==> src/rtl/if_stage.sv <==
// RV32I instruction-fetch stage: credit-limited pipelined fetch into a small in-order buffer.
// Build option IF_BYPASS_EN lets a response reach the outputs in its arrival cycle when the buffer is empty.
module if_stage #(
   parameter logic [31:0] RESET_PC   = 32'h0000_0000,
   parameter int          FIFO_DEPTH = 2
) (
   input  logic        clk,
   input  logic        rst,
   output logic        imem_req,
   output logic [31:0] imem_addr,
   input  logic        imem_gnt,
   input  logic        imem_rvalid,
   input  logic [31:0] imem_rdata,
   input  logic        stall,
   input  logic        redirect,
   input  logic [31:0] redirect_pc,
   output logic [31:0] PC_IF,
   output logic [31:0] instr_IF,
   output logic        valid_IF
);

   localparam int AW = $clog2(FIFO_DEPTH);
   localparam int CW = AW + 1;
   localparam logic [31:0]   NOP     = 32'h0000_0013;
   localparam logic [CW-1:0] DEPTH_C = CW'(FIFO_DEPTH);

   logic [31:0]   fetch_pc;
   logic [CW-1:0] inflight;
   logic [CW-1:0] drop_cnt;
   logic [CW-1:0] fifo_count;
   logic [AW-1:0] fifo_rd;
   logic [AW-1:0] fifo_wr;
   logic [AW-1:0] pcq_rd;
   logic [AW-1:0] pcq_wr;
   logic [31:0]   fifo_pc    [FIFO_DEPTH];
   logic [31:0]   fifo_instr [FIFO_DEPTH];
   logic [31:0]   pcq        [FIFO_DEPTH];

   logic [CW:0]   credits_used;
   logic [CW-1:0] inflight_next;
   logic          issue;
   logic          fifo_empty;
   logic          rsp_keep;
   logic          bypass;
   logic          push;
   logic          pop;
   logic [31:0]   rsp_pc;

   // Every outstanding request owns a buffer slot, so a returning word can always be pushed.
   assign credits_used  = {1'b0, inflight} + {1'b0, fifo_count};
   assign imem_req      = !rst && !redirect && (credits_used < {1'b0, DEPTH_C});
   assign imem_addr     = fetch_pc;
   assign issue         = imem_req && imem_gnt;
   assign inflight_next = inflight + CW'(issue) - CW'(imem_rvalid);

   assign fifo_empty = (fifo_count == '0);
   assign rsp_keep   = imem_rvalid && (drop_cnt == '0) && !redirect;
   assign rsp_pc     = pcq[pcq_rd];

`ifdef IF_BYPASS_EN
   assign bypass = rsp_keep && fifo_empty;
`else
   assign bypass = 1'b0;
`endif

   // A bypassed word that is taken downstream never occupies the buffer.
   assign push = rsp_keep && !(bypass && !stall);
   assign pop  = !fifo_empty && !stall && !redirect;

   always_comb begin
      PC_IF    = RESET_PC;
      instr_IF = NOP;
      valid_IF = 1'b0;
      if (!fifo_empty) begin
         PC_IF    = fifo_pc[fifo_rd];
         instr_IF = fifo_instr[fifo_rd];
         valid_IF = 1'b1;
      end else if (bypass) begin
         PC_IF    = rsp_pc;
         instr_IF = imem_rdata;
         valid_IF = 1'b1;
      end
   end

   always_ff @(posedge clk) begin
      if (rst) begin
         fetch_pc <= RESET_PC;
      end else if (redirect) begin
         fetch_pc <= redirect_pc & 32'hFFFF_FFFC;
      end else if (issue) begin
         fetch_pc <= fetch_pc + 32'd4;
      end
   end

   // On redirect every response still owed by memory is stale; the one arriving now is dropped too.
   always_ff @(posedge clk) begin
      if (rst) begin
         inflight <= '0;
         drop_cnt <= '0;
      end else begin
         inflight <= inflight_next;
         if (redirect) begin
            drop_cnt <= inflight - CW'(imem_rvalid);
         end else if (imem_rvalid && (drop_cnt != '0)) begin
            drop_cnt <= drop_cnt - CW'(1);
         end
      end
   end

   always_ff @(posedge clk) begin
      if (rst) begin
         pcq_rd <= '0;
         pcq_wr <= '0;
      end else begin
         if (issue) begin
            pcq_wr <= pcq_wr + AW'(1);
         end
         if (imem_rvalid) begin
            pcq_rd <= pcq_rd + AW'(1);
         end
      end
   end

   always_ff @(posedge clk) begin
      if (issue) begin
         pcq[pcq_wr] <= fetch_pc;
      end
   end

   always_ff @(posedge clk) begin
      if (rst || redirect) begin
         fifo_rd    <= '0;
         fifo_wr    <= '0;
         fifo_count <= '0;
      end else begin
         if (push) begin
            fifo_wr <= fifo_wr + AW'(1);
         end
         if (pop) begin
            fifo_rd <= fifo_rd + AW'(1);
         end
         fifo_count <= fifo_count + CW'(push) - CW'(pop);
      end
   end

   always_ff @(posedge clk) begin
      if (push) begin
         fifo_pc[fifo_wr]    <= rsp_pc;
         fifo_instr[fifo_wr] <= imem_rdata;
      end
   end

   a_inflight_bound: assert property (@(posedge clk) disable iff (rst) inflight <= DEPTH_C);
   a_drop_bound:     assert property (@(posedge clk) disable iff (rst) drop_cnt <= inflight);
   a_rsp_expected:   assert property (@(posedge clk) disable iff (rst) imem_rvalid |-> (inflight != '0));
   a_no_overflow:    assert property (@(posedge clk) disable iff (rst)
                                      !(push && !pop && (fifo_count == DEPTH_C)));

endmodule

==> config.mk <==
export PLATFORM = asap7
export DESIGN_NAME = if_stage
export DESIGN_NICKNAME = d
export VERILOG_FILES = /design/src/rtl/if_stage.sv
export SDC_FILE = /design/constraint.sdc
export NUM_CORES = 1
export LEC_CHECK = 0
export ABC_CLOCK_PERIOD_IN_PS = 625
export BUFFER_PORTS_ARGS = -buffer_cell BUFx3_ASAP7_75t_R
export CORE_UTILIZATION = 63
export CORNER = TC
export DETAILED_ROUTE_END_ITERATION = 8
export PLACE_DENSITY_LB_ADDON = 0.3
export SLEW_MARGIN = 10
export SYNTH_ARGS = -nofsm -noshare
export SYNTH_HDL_FRONTEND = slang
export SYNTH_SLANG_ARGS = --single-unit
==> constraint.sdc <==
# times in ps, capacitances in fF
create_clock -name clk -period 625 [get_ports clk]
set_input_delay 62.5 -clock clk [delete_from_list [all_inputs] [get_ports clk]]
set_output_delay 62.5 -clock clk [all_outputs]
set_load 5 [all_outputs]
==> results of run 1 <==
[synthesized netlist by cell type (all sizes together), types with 17 or more instances]
cell	count
AND2	45
AO21	73
AO32	17
AOI21	32
BUF	106
DFFHQN	226
INV	133
NAND2	198
NOR2	90
OA21	133
OA211	63
OR3	25
OR4	22
[layout make-up]
type                       instances  share of cell area, %
clock buffer                      44                   3.24
inverter                         133                   3.23
multi-input combinational        793                   43.8
sequential                       226                   36.6
tap                              116                   1.88
tie                                4                 0.0972
timing repair buffer             239                   11.1
[cells by family (layout without fill, tap and decap cells)]
kind of cell    count (synthesis)  count (layout)  share of synthesized area (%)
xor+xnor                        3               3                          0.303
flops                         226             226                           41.5
other cells                     1               4                         0.0276
buf+inv                       239             416                           8.72
compound gates                369             369                           25.6
simple gates                  421             421                           23.8
[critical path: cells and delay by family, from the launching register on]
| kind | cells | cell delay [ps] |
|---|---|---|
| and+or+nand+nor | 1 | 16 |
| DFF | 1 | 149 |
| AOI/OAI and AO/OA | 1 | 41 |
| buffers and inverters | 2 | 103 |
[power breakdown]
group	switching, mW	internal, mW
Combinational	0.130	0.190
Sequential	0.0891	0.603
Clock	0.141	0.167
Total	0.360	0.960
[registers in the layout, summed over array words and instances, names as in the netlist, named ones only]
name and flops:
drop_cnt 2, imem_addr 30, inflight 2, pcq_wr 1
fifo_count 2, pcq_rd 1, fifo_instr 64, pcq 60
fifo_pc 60, fifo_rd 1, fifo_wr 1
[per-layer routing]
metal,GRT usage [%],vias to the layer above,share of wire [%]
M7,0,-,0
M6,0,0,0
M5,2.13,0,2.7
M4,2.62,101,10
M3,20.1,613,46
M2,26.9,5842,41
M1,-,4511,-
[layout by cell type (no fill, tap or decap), types with 2 or more instances in the layout]
cell type,count
AND2x2,45
AND3x1,8
AND4x1,9
AND5x1,4
AO21x1,73
AO221x1,5
AO22x1,12
AO31x2,3
AO32x1,17
AOI211x1,3
AOI21x1,32
AOI22x1,2
BUFx2,82
BUFx3,170
BUFx4,3
BUFx4f,2
BUFx6f,2
BUFx8,24
DFFHQNx1,224
INVx1,133
NAND2x1,198
NOR2x1,90
OA211x2,63
OA21x2,133
OA31x2,6
OAI21x1,15
OAI22x1,3
OR2x2,13
OR3x1,25
OR4x1,22
OR5x1,4
TIELOx1,4
XNOR2x2,2
[worst max path at each step]
stage          cells after the start          start  slack (ps)           end
2_1_floorplan                      5  fifo_count[0]         350     PC_IF[25]
5_1_grt                            4      flip-flop         119   instr_IF[7]
3_3_place_gp                       6       redirect         209  imem_addr[9]
4_1_cts                            4      flip-flop         143  instr_IF[12]
3_5_place_dp                       6       redirect         209  imem_addr[9]
6_report                           4      flip-flop         136   instr_IF[7]
[through the flow]
step,hold WS (ps),total power [mW],worst slack (ps),instances,util (%)
finish,4.15,1.32,136,1555,72.7
global route,-0.121,1.36,119,1555,72.7
CTS,0.0123,1.32,143,1535,72.1
detailed placement,54.9,1.02,209,1444,68.3
global placement,54.5,1.01,209,1444,68.3
floorplan,53.5,0.973,350,1262,-
[what timing repair did]
item | in CTS | in global routing
endpoints found under the hold margin | 75 | 20
hold buffers | 47 | 20
gates resized for setup | 0 | 0
==> key figures, run 1 <==
Outcome
  – Status: finished with violations
  – Violated checks: max-slew violations

Synthesis
  – Mapped Cells: 1259
  – FFs w/ async S/R, synth: 0%
  – Largest area contributor in the netlist: DFFHQNx1
  – Predominant post-synthesis flop cell: DFFHQNx1
  – #FFs+latches synth: 226
  – Syn Area/Cell: around 0.13 um^2
  – Cell Area, Synth: 159 um^2
  – Top post-synthesis cells by area: DFFHQNx1 42%, NAND2x1 11%, OA21x2 8.6%
  – Sequential area share after synthesis: 41.5%
  – Top cell type's share of synthesized area: 41.5%
  – Netlist cell types: 36
  – Synth warn: 1

Floorplan
  – Die H: 17.9 um
  – # IOs: 168
  – Die X: 17.9 um
  – Die Area: 319 um^2
  – Initial Utilization: 64.0%
  – # rows: 58
  – Core ar.: 248 um^2

Finish
  – Fillcell total: 1294
  – Multi-input logic area: 78.8 um^2
  – Share of cells above drive strength 1: 38.5%
  – Diodes inserted: 0
  – Register area: 65.9 um^2
  – Final Instance Area: about 180 um^2
  – Nets: 1494
  – Area delta synth->final: 13.5%

Clocking
  – Total CTS buffers: 27
  – CTS tree: built
  – Clock tree buffer depth: 3
  – Latest clock arrival within the worst-skew pair: 98 ps
  – H-tree levels: 1
  – Total clock sinks: 226
  – Setup Buffers After CTS: 0
  – Worst-path clk slew: about 15 ps
  – Clock Tree Root: BUFx4

Critical path
  – CP startpoint kind: flip-flop
  – CP peak stage delay: 149 ps
  – Worst reg2reg endpoint: fifo_instr[0][27]
  – FF-to-FF path depth: 5
  – Crit path top cell by count: BUFx3
  – Critical path fanouts, max: between 60 and 70
  – Critical-path top delay cell: DFFHQNx3
  – R2r startpoint: drop_cnt[0]
  – Worst-path cell chain: BUFx3, NAND2x1, OA211x2, BUFx3
  – Req. time, crit path: 563 ps
  – Element type at the critical path end: output pin
  – Kind of critical path: reg2out
  – Worst R2R Setup Slack: 230 ps
  – WP data arrival: 426 ps

Route
  – DR vias: ~11000
  – Antenna viol nets, final: 0
  – Vias per Instance: 7.12
  – 1st-iter DRT viols: 275
  – # DRC: 0
  – Wirelength per Cell: ~1.8 um
  – M2 WL: 1180 um
  – Drt pass-1 iters: 3
  – WL M4: 292 um
  – Final wirelength: 2870 um
  – M3 Wirelength: between 1000 and 1500 um

GRT
  – First-pass GRT wire length: 4640 um
  – Number of global-route vias before repair: about 10000
  – Gr ovfl total: 0
  – Global Route Usage Sum: 10.6%
  – Largest net degree at the start of global routing: 126

Timing
  – RSZ-0062 raised after global routing: no
  – Worst Tran Pin Value: 444 ps
  – Clk_skew: about 8.5 ps
  – Fmax: 2.05 GHz
  – Final hold vios: 0
  – Max Slew Vio Count: 80
  – Period utilization: 78.2%
  – Total negative setup slack: 0 ps
  – Tmin final: a little under 500 ps
  – Final setup violation count: 0
  – Relative slew slack: -38.7%

Placed design
  – Input/output buffers: roughly 160
  – Gpl congestion: around 0.52
  – Placed cell area: 169 um^2
  – Detailed Place HPWL: 1870 um

Job
  – MaxCap Viol Count: 0

Hold path
  – Hold Crit Depth: 3
  – Hold EP: imem_addr[26]
  – Hold WC Path Type: in2reg
  – Hold Startpoint: redirect_pc[26]

Power
  – Leak pwr: 162 nW
  – Worst IR Drop VDD: slightly below 4 mV
  – Pwr Density: 7330 nW/um^2
No activity file was read; power rests on OpenSTA's default activity.
==> inputs of run 2 (changes only) <==
--- a/config.mk
+++ b/config.mk
@@ -5,9 +5,9 @@
 export SDC_FILE = /design/constraint.sdc
 export NUM_CORES = 1
 export LEC_CHECK = 0
-export ABC_CLOCK_PERIOD_IN_PS = 625
+export ABC_CLOCK_PERIOD_IN_PS = 390
 export BUFFER_PORTS_ARGS = -buffer_cell BUFx3_ASAP7_75t_R
-export CORE_UTILIZATION = 63
+export CORE_UTILIZATION = 53
 export CORNER = TC
 export DETAILED_ROUTE_END_ITERATION = 8
 export PLACE_DENSITY_LB_ADDON = 0.3
==> constraint.sdc (replaced) <==
# times in ps, capacitances in fF
create_clock -name clk -period 390 [get_ports clk]
set_input_delay 39 -clock clk [delete_from_list [all_inputs] [get_ports clk]]
set_output_delay 39 -clock clk [all_outputs]
set_load 5 [all_outputs]
==> key figures, run 2 (synthesized netlist as in run 1, its figures left out) <==
Critical path
  – CP peak stage delay: 80 ps (was 149 ps)
  – Worst-path cell chain: NAND2x1, BUFx6f, OA211x2, BUFx3 (was BUFx3, NAND2x1, OA211x2, BUFx3)
  – Critical-path top delay cell: DFFHQNx1 (was DFFHQNx3)
  – CP top delay family: flip-flops (unchanged)
  – Element type at the critical path end: output pin (unchanged)
  – Critical path fanouts, max: 65 (was 69)
  – Kind of critical path: reg2out (unchanged)
  – WP data arrival: 339 ps (was 426 ps)
  – Req. time, crit path: 351 ps (was 563 ps)
  – CP startpoint kind: flip-flop (unchanged)
  – CP bufs+invs: 2 (unchanged)

Clocking
  – Latest clock arrival within the worst-skew pair: 99 ps (was 98 ps)
  – Worst-path clk slew: 16 ps (was 15 ps)
  – H-tree levels: 1 (unchanged)
  – CTS tree: built (unchanged)
  – Clock tree buffer depth: 3 (unchanged)
  – Clock Tree Root: BUFx4 (unchanged)
  – Total clock sinks: 226 (unchanged)
  – Setup Buffers After CTS: 0 (unchanged)
  – Total CTS buffers: 27 (unchanged)

Route
  – M2 WL: 1280 um (was 1180 um)
  – Final wirelength: 3160 um (was 2870 um)
  – 1st-iter DRT viols: 314 (was 275)
  – # DRC: 0 (unchanged)
  – DR vias: 11868 (was 11067)
  – Vias per Instance: 6.88 (was 7.12)
  – Antenna viol nets, final: 0 (unchanged)
  – Drt pass-1 iters: 4 (was 3)
  – Wirelength per Cell: 1.83 um (was 1.84 um)
  – WL M4: 323 um (was 292 um)
  – M3 Wirelength: 1470 um (was 1320 um)

Finish
  – Finished Layout Cells: 1724 (was 1555)
  – Area delta synth->final: 22.1% (was 13.5%)
  – Final Instance Area: 194 um^2 (was 180 um^2)
  – Leading registers by flop count: fifo_instr x64, fifo_pc x60, pcq x60 (unchanged)
  – Largest register by flop count: fifo_instr (unchanged)
  – Commonest non-fill, non-tap cell in the layout: DFFHQNx1 (unchanged)
  – Diodes inserted: 0 (unchanged)
  – Max FFs per register: 64 (unchanged)
  – Most frequent cells in the layout: 224 x DFFHQNx1, 220 x BUFx2, 198 x NAND2x1 (was 224 x DFFHQNx1, 198 x NAND2x1, 170 x BUFx3)
  – Share of cells above drive strength 1: 44.6% (was 38.5%)
  – Nets: 1649 (was 1494)

GRT
  – Largest net degree at the start of global routing: 66 (was 126)
  – Gr ovfl total: 0 (unchanged)
  – First-pass GRT wire length: 5130 um (was 4640 um)
  – Number of global-route vias before repair: 10987 (was 9857)
  – Global Route Usage Sum: 10.2% (was 10.6%)

Power
  – Power Internal: 1.64 mW (was 960 uW)
  – Total power: 2.25 mW (was 1.32 mW)
  – Leak pwr: 177 nW (was 162 nW)
  – Clk pwr share: 25.7% (was 23.3%)
  – Sw Pwr: 604 uW (was 360 uW)
  – Pwr Density: 11600 nW/um^2 (was 7330 nW/um^2)
  – Sw frac: 26.9% (was 27.3%)
  – Worst IR Drop VDD: 5.59 mV (was 3.84 mV)
  – Sequential Power Share: 49.1% (was 52.4%)
  – Comb power frac: 25.3% (was 24.2%)

Timing
  – Total negative setup slack: 0 ps (unchanged)
  – Relative slew slack: 52.9% (was -38.7%)
  – Max Slew Vio Count: 0 (was 80)
  – Final setup violation count: 0 (unchanged)
  – Fmax: between 2 and 3 GHz
  – Final hold vios: 0 (unchanged)
  – Tmin final: between 300 and 400 ps
  – Clk_skew: 9.24 ps (was 8.51 ps)
  – Period utilization: roughly 97%
  – RSZ-0062 raised after global routing: no (unchanged)
  – Worst Tran Pin Value: 151 ps (was 444 ps)

Floorplan
  – Die X: 19.3 um (was 17.9 um)
  – Core ar.: 293 um^2 (was 248 um^2)
  – Die H: 19.3 um (was 17.9 um)
  – # rows: 63 (was 58)
  – # IOs: 168 (unchanged)
  – Die Area: 372 um^2 (was 319 um^2)
  – Initial Utilization: 54.1% (was 64.0%)

Placed design
  – Placed cell count: 1465 (was 1444)
  – Gpl congestion: 0.529 (was 0.524)
  – Input/output buffers: 161 (unchanged)
  – Detailed Place HPWL: 1970 um (was 1870 um)
  – Placed cell area: 171 um^2 (was 169 um^2)

Hold path
  – Hold WC Path Type: in2reg (unchanged)

Outcome
  – Status: complete, no violations (was finished with violations)

Job
  – MaxCap Viol Count: 0 (unchanged)
-- run 2: area by class of cell --
class	count	area [um^2]
Tap cell	126	3.67
Multi-Input combinational cell	793	78.8
Tie cell	4	0.175
Sequential cell	226	65.9
Fill cell	1456	99.4
Inverter	133	5.82
Clock buffer	48	7.14
Timing Repair Buffer	394	32.0
-- run 2: repair_timing --
item,in CTS,in global routing
gates resized for setup,0,0
hold buffers,211,0
endpoints found under the hold margin,103,0
-- run 2: final timing paths --
kind                 start            end  slack (ps)  cells after the start
min reg2reg     pcq[0][30]     pcq[0][30]          54                      1
min               imem_gnt    inflight[1]           7                      5
max reg2reg   imem_addr[2]  imem_addr[25]          40                      5
max          fifo_count[0]    instr_IF[6]          12                      4
-- run 2: worst min-delay path: cells and delay by family --
family	cells	cell delay, ps
AO/OA/AOI/OAI	2	31
buffers and inverters	1	15
AND/OR/NAND/NOR	2	33
-- run 2: power groups by stage --
stage	logic, mW	clock network (mW)	registers, mW
2_1_floorplan	0.453	0	1.11
3_3_place_gp	0.501	0	1.12
3_5_place_dp	0.507	0	1.12
4_1_cts	0.565	0.582	1.10
5_1_grt	0.597	0.604	1.11
6_report	0.568	0.577	1.10
-- run 2: per-layer routing --
metal	GRT usage, %	part of all wire [%]
M3	20.2	47
M2	24.9	40
M6	0	0
M5	1.98	2.8
M4	2.66	10
M7	0	0
-- run 2: stage by stage --
stage	setup slack, ps	util [%]	hold slack (ps)
2_1_floorplan	122	-	43.7
3_3_place_gp	71.5	58.4	54.6
4_1_cts	17.0	66.1	1.78
3_5_place_dp	70.2	58.4	55.0
6_report	12.3	66.1	6.58
5_1_grt	0.0348	66.1	0.998
==> inputs of run 3 (changes only) <==
--- a/config.mk
+++ b/config.mk
@@ -7,6 +7,7 @@
 export LEC_CHECK = 0
 export ABC_CLOCK_PERIOD_IN_PS = 390
 export BUFFER_PORTS_ARGS = -buffer_cell BUFx3_ASAP7_75t_R
+export CORE_ASPECT_RATIO = 0.6
 export CORE_UTILIZATION = 53
 export CORNER = TC
 export DETAILED_ROUTE_END_ITERATION = 8
==> key figures, run 3 (synthesized netlist as in run 1, its figures left out) <==
Outcome
  – Status: complete, no violations (unchanged)

Power
  – Total power: 2.09 mW (was 2.25 mW)
  – Leak pwr: 169 nW (was 177 nW)
  – Pwr Density: 11400 nW/um^2 (was 11600 nW/um^2)
  – Worst IR Drop VDD: 3.75 mV (was 5.59 mV)

Timing
  – Worst Tran Pin Value: 170 ps (was 151 ps)
  – Total negative setup slack: 0 ps (unchanged)
  – Max Slew Vio Count: 0 (unchanged)
  – Clk_skew: 6.43 ps (was 9.24 ps)
  – Final WS setup: 15.8 ps (was 12.3 ps)
  – Period utilization: 95.9% (was 96.8%)
  – Final hold vios: 0 (unchanged)
  – Relative slew slack: 46.9% (was 52.9%)
  – Fmax: 2.67 GHz (was 2.65 GHz)
  – RSZ-0062 raised after global routing: no (unchanged)
  – Tmin final: 374 ps (was 378 ps)
  – Final setup violation count: 0 (unchanged)

Hold path
  – Hold WC Path Type: in2reg (unchanged)
  – Hold Startpoint: redirect_pc[17] (was imem_gnt)
  – Hold EP: imem_addr[17] (was inflight[1])
  – Hold Crit Depth: 3 (was 5)

Finish
  – Layout Utilization: 62.0% (was 66.1%)
  – Leading registers by flop count: fifo_instr x64, fifo_pc x60, pcq x60 (unchanged)
  – Area delta synth->final: 15.4% (was 22.1%)
  – Diodes inserted: 0 (unchanged)
  – Largest register by flop count: fifo_instr (unchanged)
  – Fillcell total: 1569 (was 1456)
  – Commonest non-fill, non-tap cell in the layout: DFFHQNx1 (unchanged)
  – Nets: 1534 (was 1649)
  – Share of cells above drive strength 1: 39.8% (was 44.6%)
  – Final Instance Area: 183 um^2 (was 194 um^2)
  – Most frequent cells in the layout: 224 x DFFHQNx1, 198 x NAND2x1, 177 x BUFx3 (was 224 x DFFHQNx1, 220 x BUFx2, 198 x NAND2x1)
  – Max FFs per register: 64 (unchanged)

Floorplan
  – Initial Utilization: 53.8% (was 54.1%)
  – # rows: 49 (was 63)
  – Die X: 24.3 um (was 19.3 um)
  – Die H: 15.4 um (was 19.3 um)
  – Core ar.: 295 um^2 (was 293 um^2)
  – # IOs: 168 (unchanged)
  – Die Area: 375 um^2 (was 372 um^2)

Critical path
  – WP data arrival: 335 ps (was 339 ps)
  – Worst R2R Setup Slack: 55 ps (was 40 ps)
  – Element type at the critical path end: output pin (unchanged)
  – Kind of critical path: reg2out (unchanged)
  – Req. time, crit path: 351 ps (about the same)
  – Worst reg2reg endpoint: imem_addr[24] (was imem_addr[25])
  – Critical path fanouts, max: 36 (was 65)
  – FF-to-FF path depth: 5 (unchanged)
  – R2r startpoint: imem_addr[2] (unchanged)
  – CP startpoint kind: flip-flop (unchanged)

Route
  – DR vias: 11339 (was 11868)
  – M2 WL: 1310 um (was 1280 um)
  – Final wirelength: 3160 um (about the same)
  – Wirelength per Cell: 2.02 um (was 1.83 um)
  – Antenna viol nets, final: 0 (unchanged)
  – WL M4: 297 um (was 323 um)
  – 1st-iter DRT viols: 231 (was 314)
  – Vias per Instance: 7.24 (was 6.88)
  – Top Layer Used: M5 (unchanged)
  – # DRC: 0 (unchanged)
  – M3 Wirelength: 1430 um (was 1470 um)
  – Drt pass-1 iters: 4 (unchanged)

Clocking
  – H-tree levels: 1 (unchanged)
  – Worst-path clk slew: 18 ps (was 16 ps)
  – Setup Buffers After CTS: 0 (unchanged)
  – Clock Tree Root: BUFx8 (was BUFx4)
  – Clock tree buffer depth: 3 (unchanged)
  – CTS tree: built (unchanged)
  – Latest clock arrival within the worst-skew pair: 80 ps (was 99 ps)
  – Total clock sinks: 226 (unchanged)
  – Total CTS buffers: 13 (was 27)

Placed design
  – Detailed Place HPWL: 2190 um (was 1970 um)
  – DP Worst Slack: 64.6 ps (was 70.2 ps)
  – Gpl congestion: 0.573 (was 0.529)
  – Input/output buffers: 161 (unchanged)
  – Placed cell area: 171 um^2 (about the same)

GRT
  – First-pass GRT wire length: 5040 um (was 5130 um)
  – Largest net degree at the start of global routing: 66 (unchanged)
  – Number of global-route vias before repair: 10408 (was 10987)
  – Gr ovfl total: 0 (unchanged)
  – Global Route Usage Sum: 10.0% (was 10.2%)

Job
  – MaxCap Viol Count: 0 (unchanged)
[run 3: changes by cell type in the layout (fill, tap and decap cells not counted), sizes merged]
| cell | before | now |
|---|---|---|
| BUF | 442 | 310 |
| INV | 133 | 136 |
[run 3: how the worst max path moves through the flow]
stage / from / endpoint / slack [ps] / depth (start not counted)
5_1_grt: flip-flop / PC_IF[12] / 4 / 4
2_1_floorplan: imem_addr[2] / imem_addr[16] / 122 / 5
4_1_cts: flip-flop / PC_IF[12] / 17 / 4
6_report: flip-flop / PC_IF[12] / 16 / 4
3_3_place_gp: redirect / pcq[0][6] / 67 / 6
3_5_place_dp: redirect / pcq[0][6] / 65 / 6
[run 3: cell type report]
cell class                 count  area [um^2]  area share, %
clock inverter                 3        0.292          0.159
clock buffer                  17         4.20           2.29
timing repair buffer         293         24.9           13.6
inverter                     133         5.82           3.18
tie                            4        0.175         0.0956
tap                           98         2.86           1.56
sequential                   226         65.9           36.0
multi-input combinational    793         78.8           43.1
[run 3: metrics by stage]
step / std cells / hold WS, ps
6_report: 1567 / 3.51
5_1_grt: 1567 / 0.802
4_1_cts: 1566 / 1.37
3_5_place_dp: 1444 / 55.0
3_3_place_gp: 1444 / 54.6
2_1_floorplan: 1262 / 43.7
[run 3: power breakdown]
group	switching, mW	internal, mW	total [mW]
clock	0.233	0.228	0.461
combinational	0.216	0.311	0.528
sequential	0.139	0.964	1.10
[run 3: routing by layer]
metal,vias up,track usage (%)
M2,6024,25.2
M1,4581,-
M5,0,2.30
M3,589,18.9
M7,-,0
M6,0,0
M4,145,2.59
[run 3: timing repair]
item / CTS / global route
gates resized for setup: 0 / 0
hold endpoints to repair: 92 / 1
hold buffers: 102 / 1
[run 3: critical path: stages (launching register included)]
cell and delay (ps):
DFFHQNx3 103, BUFx6f 52, NAND2x1 13, OA211x2 42, BUFx3 26
